===== src/rtl/ca_rule_infer_pkg.sv =====
// ca_pkg: shared CA types, rule width and wrap-aware neighbourhood helper
package ca_pkg;
  typedef enum logic [1:0] {EMPTY, READY, SCAN} state_t;
  localparam int RULE_W = 8;
  localparam int MAX_GRID = 64;
  localparam int POS_W = 6;
  function automatic logic [2:0] neigh_idx(input logic [MAX_GRID-1:0] grid, input logic [POS_W-1:0] last, input logic [POS_W-1:0] i);
    logic [POS_W-1:0] hi, lo;
    hi = (i == last) ? '0 : i + 1'b1;
    lo = (i == '0) ? last : i - 1'b1;
    return {grid[hi], grid[i], grid[lo]};
  endfunction
endpackage


===== src/rtl/ca_rule_infer_if.sv =====
// ca_rule_infer_if: generation stream in, learned rule status out
interface ca_rule_infer_if #(parameter int GRID_SIZE = 5);
  logic                 clear;
  logic                 gen_valid;
  logic                 gen_ready;
  logic [GRID_SIZE-1:0] gen_data;
  logic [7:0]           rule;
  logic [7:0]           known;
  logic                 conflict;
  logic                 complete;
  logic                 busy;
  modport master (output clear, gen_valid, gen_data, input gen_ready, rule, known, conflict, complete, busy);
  modport slave (input clear, gen_valid, gen_data, output gen_ready, rule, known, conflict, complete, busy);
endinterface


===== src/rtl/ca_rule_infer_table.sv =====
// ca_rule_table: learned rule entries, their known flags and sticky conflict
module ca_rule_table
  import ca_pkg::*;
(
  input  logic              clk,
  input  logic              rst_n,
  input  logic              clr,
  input  logic              we,
  input  logic [2:0]        idx,
  input  logic              val,
  output logic [RULE_W-1:0] rule,
  output logic [RULE_W-1:0] known,
  output logic              conflict
);
  always_ff @(posedge clk or negedge rst_n) begin
    if (!rst_n) begin
      rule <= '0;
      known <= '0;
      conflict <= 1'b0;
    end else if (clr) begin
      rule <= '0;
      known <= '0;
      conflict <= 1'b0;
    end else if (we) begin
      if (!known[idx]) begin
        rule[idx] <= val;
        known[idx] <= 1'b1;
      end else if (rule[idx] != val) begin
        conflict <= 1'b1;
      end
    end
  end
endmodule


===== src/rtl/ca_rule_infer.sv =====
// ca_rule_infer: reconstructs a radius-1 CA rule from successive generations
module ca_rule_infer
  import ca_pkg::*;
#(
  parameter int GRID_SIZE = 5
) (
  input  logic           clk,
  input  logic           rst_n,
  ca_rule_infer_if.slave bus
);
  localparam int CW = $clog2(GRID_SIZE);
  state_t state, next;
  logic [GRID_SIZE-1:0] prev, cur;
  logic [CW-1:0] cnt;
  logic xfer, last;
  logic [2:0] idx;
  assign xfer = bus.gen_valid && bus.gen_ready;
  assign last = cnt == CW'(GRID_SIZE - 1);
  assign idx = neigh_idx(MAX_GRID'(prev), POS_W'(GRID_SIZE - 1), POS_W'(cnt));
  assign bus.complete = &bus.known;
  always_comb begin
    next = state;
    bus.gen_ready = state != SCAN;
    bus.busy = state == SCAN;
    next = (state == EMPTY && xfer) ? READY :
           (state == READY && xfer) ? SCAN :
           (state == SCAN && last) ? READY : state;
  end
  always_ff @(posedge clk or negedge rst_n) begin
    if (!rst_n) begin
      state <= EMPTY;
      prev <= '0;
      cur <= '0;
      cnt <= '0;
    end else if (bus.clear) begin
      state <= EMPTY;
      cnt <= '0;
    end else begin
      state <= next;
      if (state == EMPTY && xfer) prev <= bus.gen_data;
      if (state == READY && xfer) begin
        cur <= bus.gen_data;
        cnt <= '0;
      end
      if (state == SCAN) begin
        if (last) prev <= cur;
        else cnt <= cnt + 1'b1;
      end
    end
  end
  ca_rule_table u_table (
    .clk     (clk),
    .rst_n   (rst_n),
    .clr     (bus.clear),
    .we      (state == SCAN),
    .idx     (idx),
    .val     (cur[cnt]),
    .rule    (bus.rule),
    .known   (bus.known),
    .conflict(bus.conflict)
  );
endmodule

===== src/flat_wrapper.sv =====
// flat-port wrapper written by rule: the top's interface ports become plain ports
module ca_rule_infer_flat import ca_pkg::*;
#(
  parameter int GRID_SIZE = 5
)
  (clk, rst_n, bus_clear, bus_gen_valid, bus_gen_data, bus_gen_ready, bus_rule, bus_known, bus_conflict, bus_complete, bus_busy);
  ca_rule_infer_if #(.GRID_SIZE(GRID_SIZE)) bus_i ();
  input  logic clk;
  input  logic rst_n;
  input wire logic [$bits(bus_i.clear)-1:0] bus_clear;
  input wire logic [$bits(bus_i.gen_valid)-1:0] bus_gen_valid;
  input wire logic [$bits(bus_i.gen_data)-1:0] bus_gen_data;
  output wire logic [$bits(bus_i.gen_ready)-1:0] bus_gen_ready;
  output wire logic [$bits(bus_i.rule)-1:0] bus_rule;
  output wire logic [$bits(bus_i.known)-1:0] bus_known;
  output wire logic [$bits(bus_i.conflict)-1:0] bus_conflict;
  output wire logic [$bits(bus_i.complete)-1:0] bus_complete;
  output wire logic [$bits(bus_i.busy)-1:0] bus_busy;
  assign bus_i.clear = bus_clear;
  assign bus_i.gen_valid = bus_gen_valid;
  assign bus_i.gen_data = bus_gen_data;
  assign bus_gen_ready = bus_i.gen_ready;
  assign bus_rule = bus_i.rule;
  assign bus_known = bus_i.known;
  assign bus_conflict = bus_i.conflict;
  assign bus_complete = bus_i.complete;
  assign bus_busy = bus_i.busy;
  ca_rule_infer #(.GRID_SIZE(GRID_SIZE)) u_core (.clk(clk), .rst_n(rst_n), .bus(bus_i));
endmodule

===== config.mk =====
export PLATFORM = asap7
export DESIGN_NAME = ca_rule_infer_flat
export DESIGN_NICKNAME = d
export VERILOG_FILES = /design/src/rtl/ca_rule_infer_pkg.sv /design/src/rtl/ca_rule_infer_if.sv /design/src/rtl/ca_rule_infer_table.sv /design/src/rtl/ca_rule_infer.sv /design/src/flat_wrapper.sv
export SDC_FILE = /design/constraint.sdc
export NUM_CORES = 1
export LEC_CHECK = 0
export CAP_MARGIN = 40
export CORE_ASPECT_RATIO = 1.1
export CORE_MARGIN = 0.5
export CORE_UTILIZATION = 35
export CORNER = WC
export DETAILED_ROUTE_END_ITERATION = 6
export DONT_BUFFER_PORTS = 1
export HOLD_SLACK_MARGIN = 10.0
export PLACE_DENSITY = 0.61
export RECOVER_POWER = 100
export SYNTH_ARGS = -nofsm -noshare
export SYNTH_HDL_FRONTEND = slang
export SYNTH_HIERARCHICAL = 1
export SYNTH_MINIMUM_KEEP_SIZE = 0
export SYNTH_SLANG_ARGS = --single-unit

===== constraint.sdc =====
# times in ps, capacitances in fF
create_clock -name clk -period 573 [get_ports clk]
set_input_delay 28.65 -clock clk [delete_from_list [all_inputs] [get_ports clk]]
set_output_delay 28.65 -clock clk [all_outputs]
set_load 5 [all_outputs]

## Word level (Yosys, flattened, before mapping)

Index checks and enable logic that the tools add are counted.
Widths: inputs -> output; s select.

- Reduce and logical (&&, ||, !) cells: 15
- $lt $le $gt $ge: 6
- Equality and inequality tests: 6
- Multiplexer cells: 38
- Bitwise gates (word level): 2
- Add/sub/neg operators: 3

Operators with widths:

| cell | number |
|---|---|
| $mux 8 | 6 |
| $mux 5 | 3 |
| $lt 6x7->1 const B | 2 |
| $bmux 1 s3 | 4 |
| $bmux 1 s6 | 2 |
| $mux 3 | 4 |
| $mux 6 | 2 |
| $mux 1 | 11 |
| $bwmux 8 | 1 |
| $lt 3x4->1 const B | 2 |
| $mux 2 | 4 |
| $or 8x8->8 | 1 |
| $reduce_and 8->1 | 1 |
| $lt 3x7->1 const B | 1 |
| $reduce_bool 2->1 | 3 |
| $logic_and 1x1->1 | 5 |
| $add 3x1->4 const B | 1 |
| $ne 2x2->1 const B | 2 |
| $reduce_and 2->1 | 2 |
| $reduce_bool 4->1 | 1 |
| $sub 3x1->4 const B | 1 |
| $add 3x1->3 const B | 1 |
| $demux 1 s3 | 1 |
| $eq 3x3->1 const B | 1 |
| other kinds (8) | 8 |

- Input port bits: 9
- Register bits after elaboration: 32
- Logic and storage cells: 77
- Output and inout bits: 20

## Depth between registers and ports, before layout

Gate-level depths: netlist of run 1.

- Depth in word-level cells: 12
- Mapped depth: 15

## Hierarchy

The synthesis of run 1 kept the hierarchy.

Modules (own cells, without submodules):

| module | cells an instance | times used | area an instance (sq um) | seq. area each (sq um) |
|---|---|---|---|---|
| ca_rule_table | 135 | 1 | 18.327 | 6.444 |
| ca_rule_infer | 138 | 1 | 17.073 | 5.686 |

## Worst setup path before layout of run 1

OpenSTA, ideal clock, no wires.

- Path kind: flip-flop to flip-flop
- Start point: register u_core.cnt[0]
- End point: register u_core.u_table.known[0]
- Required time: 538.0 ps
- Cell stages (with the launch flop): 12
- Slack: -12.2 ps
- Arrival: 550.2 ps
- Buffers on the path: 6
- Clock period less this slack: 585.2 ps
- Cells stage by stage: DFFASRHQNx1 BUFx6f BUFx2 OR3x1 OA211x2 BUFx2 BUFx6f BUFx6f BUFx2 OR4x2 NOR3x1 OA21x2

- Cells in the longest elaborated chain, start to end: 12

Ends and longest elaborated chain:

| what | line | RTL |
|---|---|---|
| start: declaration | ca_rule_infer.sv:14 | `logic [CW-1:0] cnt;` |
| start signal: assignment | ca_rule_infer.sv:47 | `else cnt <= cnt + 1'b1;` |
| $sub 3x1->4 / $logic_not 3->1 (equally long branches) | ca_rule_infer_pkg.sv:10 | `lo = (i == '0) ? last : i - 1'b1;` |
| $mux 6 * | ca_rule_infer_pkg.sv:10 |  |
| $bmux 1 s6 * | ca_rule_infer_pkg.sv:11 | `return {grid[hi], grid[i], grid[lo]};` |
| $mux 1 (not written as such) * | ca_rule_infer_pkg.sv:11 |  |
| via u_core.idx[0] | ca_rule_infer.sv:16 | `logic [2:0] idx;` |
| $lt 3x4->1 (not written as such) / $ge 3x1->1 (equally long branches) | ca_rule_infer_table.sv:27 | `known[idx] <= 1'b1;` |
| $logic_and 1x1->1 (not written as such) | ca_rule_infer_table.sv:27 |  |
| $mux 1 (not written as such) | ca_rule_infer_table.sv:27 |  |
| $demux 1 s3 | ca_rule_infer_table.sv:27 |  |
| $or 8x8->8 (no line) | n/a |  |
| $mux 8 | ca_rule_infer_table.sv:25 | `if (!known[idx]) begin` |
| $mux 8 | ca_rule_infer_table.sv:24 | `end else if (we) begin` |
| $mux 8 | ca_rule_infer_table.sv:20 | `end else if (clr) begin` |
| end signal: assignment | ca_rule_infer_table.sv:18 | `known <= '0;` |
| end signal: assignment | ca_rule_infer_table.sv:22 | `known <= '0;` |
| end signal: indexed assignment | ca_rule_infer_table.sv:27 |  |
| end: declaration | ca_rule_infer_table.sv:12 | `output logic [RULE_W-1:0] known,` |

Mark *: on every way through the listed nets, which the timed path passes. The rest lies on a longest branch. The select of a mux whose other input is x is not followed.
A chain may end at the register's enable or synchronous reset.

## Worst setup path after layout of run 1

- Start point: register u_core.cnt[1]
- End point: register u_core.u_table.known[2]

- Cells in the longest elaborated chain, start to end: 12

Ends and longest elaborated chain:

| what | line |
|---|---|
| $sub 3x1->4 (tied with other cells) | ca_rule_infer_pkg.sv:10 |
| $mux 6, on equally long branches | ca_rule_infer_pkg.sv:10, ca_rule_infer_pkg.sv:9 |
| $bmux 1 s6 | ca_rule_infer_pkg.sv:11 |
| $mux 1 (not written as such) | ca_rule_infer_pkg.sv:11 |
| $lt 3x4->1 (not written as such) / $ge 3x1->1 (equally long branches) | ca_rule_infer_table.sv:27 |
| $logic_and 1x1->1 (not written as such) | ca_rule_infer_table.sv:27 |
| $mux 1 (not written as such) | ca_rule_infer_table.sv:27 |
| $demux 1 s3 | ca_rule_infer_table.sv:27 |
| $or 8x8->8 (no line) | n/a |
| $mux 8 | ca_rule_infer_table.sv:25 |
| $mux 8 | ca_rule_infer_table.sv:24 |
| $mux 8 | ca_rule_infer_table.sv:20 |

Parallel ways exist; a longest one is shown, timed or not. The select of a mux whose other input is x is not followed.

==> impl_metrics.py, run 1 <==
metrics = {
    "synthesis": {
        "synth_cells": 273,
        "ys_ff_latch": 32,
        "synth_area_um2": 35.4,
        "synth_xor_area_share_pct": 0,
        "ys_types": 35,
        "synth_simple_gate_area_share_pct": 23.4,
        "synth_area_leaders": "DFFASRHQNx1, OA21x2, AO21x1",
        "ys_warn_count": 34,
        "synth_compound_area_share_pct": 29.9,
        "synth_comb_area_leader": "compound AO/OA/AOI/OAI gates",
        "netlist.area_leader.share_pct": 34.3,
        "yosys.area_share.adder_pct": 0,
        "synth_top_area_cell": "DFFASRHQNx1",
        "ys_seq_area_share_pct": 34.3,
        "synth_area_per_cell_um2": 0.130,
    },
    "worst_hold_path": {
        "min_path_type": "primary input to asynchronous set/reset pin",
    },
    "routing": {
        "drt_wl_total_um": 760,
        "drt_first_pass_iters": 4,
        "drtIter0Drc": 66,
        "wl_per_cell_um": 1.77,
        "drc_errors": 0,
        "viasPerCell": 6.53,
        "detail-route-antenna-nets": 0,
        "num_vias": 2809,
    },
    "timing": {
        "finalSetupViolations": 9,
        "layout_worst_path_cycle_share_pct": 101,
        "whs_ps": 8.83,
        "fmax_ghz": 1.73,
        "min_period_ps": 579,
        "finalClockSkew_ps": 6.06,
        "rsz0062_at_grt": "true",
        "hold_viol": 0,
        "fin_ws_ps": -6.06,
        "worst_slew_pin_slew_ps": 219,
        "finalMaxSlewViolations": 0,
        "maxSlewHeadroom_pct": 31.5,
    },
    "power": {
        "clock_power_share_pct": 20.9,
        "internal-power_mw": 0.0914,
        "total_power_mw": 0.152,
        "p_leak_nw": 447,
        "p_per_area_mw_per_mm2": 3590,
        "p_switching_mw": 0.0598,
        "pwr-share-comb_pct": 47.8,
        "netSwitchingFraction_pct": 39.4,
        "power_frac_seq_pct": 31.3,
        "ir_drop_uv": 1370,
    },
    "place": {
        "place_inst": 383,
        "routabilityCongestion": 0.555,
        "portBuffers": 0,
        "post-place-ws_ps": -14.3,
        "dp_hpwl_um": 545,
    },
    "floorplan": {
        "ios": 29,
        "die-area_um2": 122,
        "core_um2": 97.5,
        "die_height_um": 11.5,
        "rows": 38,
        "start_util_pct": 36.3,
        "die_w_um": 10.6,
    },
    "status": {
        "violations": "setup timing",
        "status": "finished with violations",
    },
    "global_route": {
        "grt.overflow.total": 0,
        "grt_max_degree": 33,
        "grt_pass1_vias": 2641,
        "grt_pass1_wl_mm": 1.22,
        "grt_use_total_pct": 7.80,
    },
    "layout": {
        "mostFrequentLayoutCells": "BUFx2, INVx1, DFFASRHQNx1, TIEHIx1, OA21x2",
        "area_delta_synth_final_pct": 19.4,
        "diodes": 0,
        "mostFrequentLayoutCell": "BUFx2",
        "layout.nets": 362,
        "layout-drive-gt1-share_pct": 40.4,
        "fin_cells": 430,
    },
    "cts": {
        "cts_sinks": 32,
        "clock-root-buffer": "BUFx2",
        "cts_tree": "done",
        "ctsHtreeMaxLevel": 2,
        "clk_latency_ps": 76,
        "clockBufferDepth": 2,
        "clk_pin_slew_worst_paths_ps": 47,
        "numCtsBuffers": 5,
    },
    "setup_path": {
        "start_kind": "register",
        "endpoint_kind": "register",
        "crit_start": "u_core/cnt[1]",
        "criticalPathCategory": "register to register",
        "cp_max_fo": 8,
        "reg2reg_from": "u_core/cnt[1]",
        "worstPathRequired_ps": 624,
        "crit_arrival_ps": 630,
    },
    "flow_run": {
        "maxCapViolCount": 0,
    },
}
-- power by group through the flow --
stage	Clock (mW)	Sequential (mW)	Combinational (mW)
after floorplan	0	0.0475	0.0611
after global placement	0	0.0486	0.0640
after detailed placement	0	0.0486	0.0643
after CTS	0.0319	0.0475	0.0718
after global routing	0.0337	0.0478	0.0761
final	0.0316	0.0475	0.0725
-- per-layer routing --
layer	vias to the layer above	global-route usage [%]	routed length (um)
M1	1076	-	-
M2	1571	16.6	260
M3	140	17.0	416
M4	22	2.20	63
M5	0	2.06	19
M6	0	0	0
M7	-	0	0
-- cell usage after synthesis --
cell type    number
OA222x2           1
AOI22x1           2
AND3x1            7
OAI22x1           1
TIEHIx1           2
AO21x1           26
BUFx8             1
AOI21x1           4
AO32x1            1
NAND2x1          22
OR5x1             5
BUFx3             7
OA211x2          11
BUFx12f           1
INVx1            35
NOR2x1           13
BUFx2             7
BUFx6f            7
AO31x2            2
NOR3x1            1
AND5x1            2
AND2x4            2
OAI21x1           4
AO222x2           1
INVx2             4
OR4x2             1
OR4x1             2
AND2x2            8
DFFASRHQNx1      32
NOR2x2            1
AND4x1            8
AND4x2            1
OR3x1            14
OA21x2           29
OA31x2            8
-- repair_timing --
| item | in CTS | in global routing |
|---|---|---|
| hold buffers | 32 | 1 |
| gates cloned | 1 | 0 |
| gates resized for setup | 2 | 2 |
| setup buffers | 4 | 1 |
| endpoints found under the hold margin | 64 | 1 |
| pin swaps | 11 | 8 |
| setup endpoints to repair | 16 | 16 |
-- layout make-up --
| cell class | count | area, um2 |
|---|---|---|
| clock buffers | 8 | 0.685 |
| fillers | 512 | 55.3 |
| inverters | 39 | 1.75 |
| multi-input cells | 178 | 19.0 |
| flip-flops and latches | 32 | 12.1 |
| well taps | 76 | 2.22 |
| tie cells | 32 | 1.40 |
| repair buffers | 65 | 5.06 |
-- final timing paths --
kind	to	slack, ps	cells past startpoint
hold reg to reg	u_core/u_table/known[7]	106	1
max in group asynchronous	u_core/cnt[1]	511	2
setup reg to reg	u_core/u_table/known[2]	-6	9
hold / removal	u_core/u_table/known[0]	9	2
min in group clk	u_core/u_table/rule[5]	17	4
setup / recovery	u_core/u_table/known[2]	-6	9
-- kinds of logic after synthesis --
| group | Yosys count |
|---|---|
| compound gates | 90 |
| simple gates | 87 |
| buf+inv | 62 |
| flops | 32 |
| other cells | 2 |
-- flip-flops by register name, summed over array words and instances (netlist names) --
register	cells
u_core/cnt	3
u_core/state	2
u_core/cur	5
u_core/u_table/known	8
u_core/u_table/conflict	1
u_core/prev	5
u_core/u_table/rule	8
-- through the flow --
stage	util, %	instance area [um2]	TNS (ps)
finish	43.3	42.3	-28.6
detailed placement	39.6	38.6	-131
global placement	39.6	38.6	-53.7
floorplan	-	36.8	-1.60
global route	43.3	42.3	-173
CTS	43.2	42.2	-21.7
-- critical path: stages, from the launching register on --
cell and delay [ps]:
DFFASRHQNx1 122, BUFx6f 43, AO21x1 31, OA211x2 52, OA211x2 69, NAND2x1 32, OA21x2 36, OA222x2 67
AND4x1 62, OA21x2 39
(Power assumes the default switching activity.)
==> inputs of run 2 (changes only) <==
- ABC_AREA: unset -> 1
==> impl_metrics.py, run 2 <==
metrics = {
    "status": {
        "status": "complete, no violations",
    },
    "synthesis": {
        "yosys-top-cells-count": "INVx1, NAND2x1, OAI21x1, NOR2x1, DFFASRHQNx1",
        "synth_area_leaders": "DFFASRHQNx1, OAI21x1, NAND2x1",
        "synth_top_area_cell": "DFFASRHQNx1",
        "ys_seq_area_share_pct": 31.4,
        "synth_most_common_cell": "INVx1",
        "async_reset_ff_share_pct": 100,
        "synth_area_um2": 38.7,
        "netlist.area_leader.share_pct": 31.4,
        "ys_warn_count": 34,
        "ys.flop_type": "DFFASRHQNx1",
        "ys_ff_latch": 32,
        "ys_types": 31,
        "synth_area_per_cell_um2": 0.124,
        "synth_cells": 312,
    },
    "power": {
        "power_frac_seq_pct": 26.0,
        "total_power_mw": 0.171,
        "netSwitchingFraction_pct": 41.1,
        "pwr-share-comb_pct": 46.8,
        "p_per_area_mw_per_mm2": 3540,
        "p_leak_nw": 540,
        "clock_power_share_pct": 27.2,
        "ir_drop_uv": 1500,
        "internal-power_mw": 0.100,
        "p_switching_mw": 0.0704,
    },
    "layout": {
        "layout-drive-gt1-share_pct": 31.5,
        "diodes": 0,
        "mostFrequentLayoutCells": "BUFx2, INVx1, NAND2x1",
        "layout.nets": 421,
        "top_regs": "u_core/u_table/known: 8 flops, u_core/u_table/rule: 8 flops",
        "final_area_um2": 48.4,
        "fin_cells": 493,
        "mostFrequentLayoutCell": "BUFx2",
        "area_delta_synth_final_pct": 25.1,
        "nFillCells": 551,
    },
    "timing": {
        "finalMaxSlewViolations": 0,
        "rsz0062_at_grt": "true",
        "whs_ps": 10.3,
        "fmax_ghz": 1.78,
        "hold_viol": 0,
        "maxSlewHeadroom_pct": 32.2,
        "finalSetupViolations": 0,
        "min_period_ps": 561,
        "worst_slew_pin_slew_ps": 217,
        "layout_worst_path_cycle_share_pct": 97.9,
        "finalClockSkew_ps": 4.53,
    },
    "place": {
        "place_inst": 423,
        "placedInstanceArea_um2": 41.9,
        "portBuffers": 0,
        "dp_hpwl_um": 537,
        "routabilityCongestion": 0.548,
    },
    "setup_path": {
        "crit_path_top_delay_cell": "DFFASRHQNx1",
        "worstPathRequired_ps": 620,
        "cp_top_family": "buffers and inverters",
        "cp_num_buf_inv": 4,
        "reg2reg_from": "u_core/cnt[1]",
        "crit_start": "u_core/cnt[1]",
        "slowest_delay_ps": 126,
        "rrSetupSlack_ps": 12,
        "endpoint_kind": "register",
        "start_kind": "register",
        "criticalPathCategory": "register to register",
        "rr_worst_depth": 15,
        "r2r_end": "u_core/u_table/conflict",
        "crit_chain": "BUFx3 > BUFx3 > XOR2x2 > NAND2x1 > NOR2x1 > OAI21x1 > AOI21x1 > INVx2 > NOR2x1 > NAND3x1 > NAND2x1 > INVx1 > AOI21x1 > OAI21x1 > AOI21x1",
        "cpMostUsedCell": "AOI21x1",
        "crit_arrival_ps": 608,
        "cp_max_fo": 5,
    },
    "cts": {
        "clockBufferDepth": 2,
        "clk_pin_slew_worst_paths_ps": 33,
        "clk_latency_ps": 79,
        "ctsHtreeMaxLevel": 2,
        "numCtsBuffers": 5,
        "clock-root-buffer": "BUFx4",
        "cts_tree": "done",
        "cts_sinks": 32,
    },
    "routing": {
        "drt_wl_total_um": 739,
        "drc_errors": 0,
        "drtIter0Drc": 34,
        "viasPerCell": 5.45,
        "num_vias": 2689,
        "wl_per_cell_um": 1.50,
        "detail-route-antenna-nets": 0,
        "drt_first_pass_iters": 4,
    },
    "global_route": {
        "grt_pass1_wl_mm": 1.22,
        "grt_use_total_pct": 7.03,
        "grt_pass1_vias": 2715,
        "grt_max_degree": 33,
        "grt.overflow.total": 0,
    },
    "floorplan": {
        "start_util_pct": 36.0,
        "core_um2": 107,
        "ios": 29,
        "die-area_um2": 133,
        "rows": 40,
        "die_w_um": 11.0,
        "die_height_um": 12.0,
    },
    "worst_hold_path": {
        "min_path_type": "primary input to asynchronous set/reset pin",
    },
    "flow_run": {
        "maxCapViolCount": 0,
    },
}
==> run 2: cell count changes in the layout (fill, tap and decap cells not counted), sizes merged, moves of 8 or more <==
cell / change
AO21: -10
NAND3: +13
OR3: -12
BUF: +12
OA31: -8
INV: +22
NOR2: +24
AOI21: +18
OA211: -10
OAI21: +33
NAND2: +25
OA21: -26
==> run 2: final cells by class <==
cell class                 count  area (um2)  area share [%]
tie                           32        1.40            2.89
timing repair buffer          77        6.33            13.1
multi-input combinational    203        22.2            45.9
clock buffer                   8        1.09            2.26
sequential                    32        12.1            25.1
inverter                      61        2.87            5.94
tap                           80        2.33            4.82
==> run 2: how the worst max path moves through the flow <==
stage,slack (ps),cells after the start,to
after global routing,-8,13,u_core/u_table/rule[3]
after CTS,0.4,16,u_core/u_table/conflict
after detailed placement,-2,13,u_core/u_table/rule[4]
after global placement,4,16,u_core/u_table/conflict
final,12,15,u_core/u_table/conflict
after floorplan,-21,16,u_core/u_table/rule[3]
==> run 2: cell families after synthesis <==
kind of cell           count (synthesis)  synth area share, %
AO/OA/AOI/OAI                         79                 22.5
XOR/XNOR                               3                 1.24
buffers and inverters                 75                 12.2
flip-flops                            32                 31.4
other                                  2                0.226
AND/OR/NAND/NOR                      121                 32.5
==> run 2: power groups by stage <==
stage	clock network [mW]	logic (mW)	registers [mW]
after floorplan	0	0.0633	0.0448
after global placement	0	0.0655	0.0455
after detailed placement	0	0.0656	0.0455
after CTS	0.0470	0.0722	0.0446
after global routing	0.0480	0.0841	0.0449
final	0.0467	0.0801	0.0445
==> run 2: repair_timing <==
| item | CTS | global route |
|---|---|---|
| hold buffers | 48 | 0 |
| resized for setup | 2 | 19 |
| setup buffers | 0 | 13 |
| gates cloned | 0 | 1 |
| pin swaps | 1 | 15 |
| setup endpoints to repair | 2 | 17 |
| hold endpoints to repair | 64 | 0 |
==> run 2: per-layer routing <==
layer / wire length, um / track usage (%) / vias up
M1: - / - / 1132
M2: 270 / 14.7 / 1454
M3: 419 / 16.2 / 88
M4: 37 / 1.67 / 15
M5: 12 / 1.20 / 0
M6: 0 / 0 / 0
M7: 0 / 0 / -
==> run 2: per-stage QoR <==
step	TNS, ps	util (%)	setup slack (ps)
detailed placement	-3.10	39.1	-2.16
finish	0	45.1	12.3
global placement	0	39.1	3.90
CTS	0	43.4	0.402
floorplan	-244	-	-21.3
global route	-96.7	45.1	-8.10
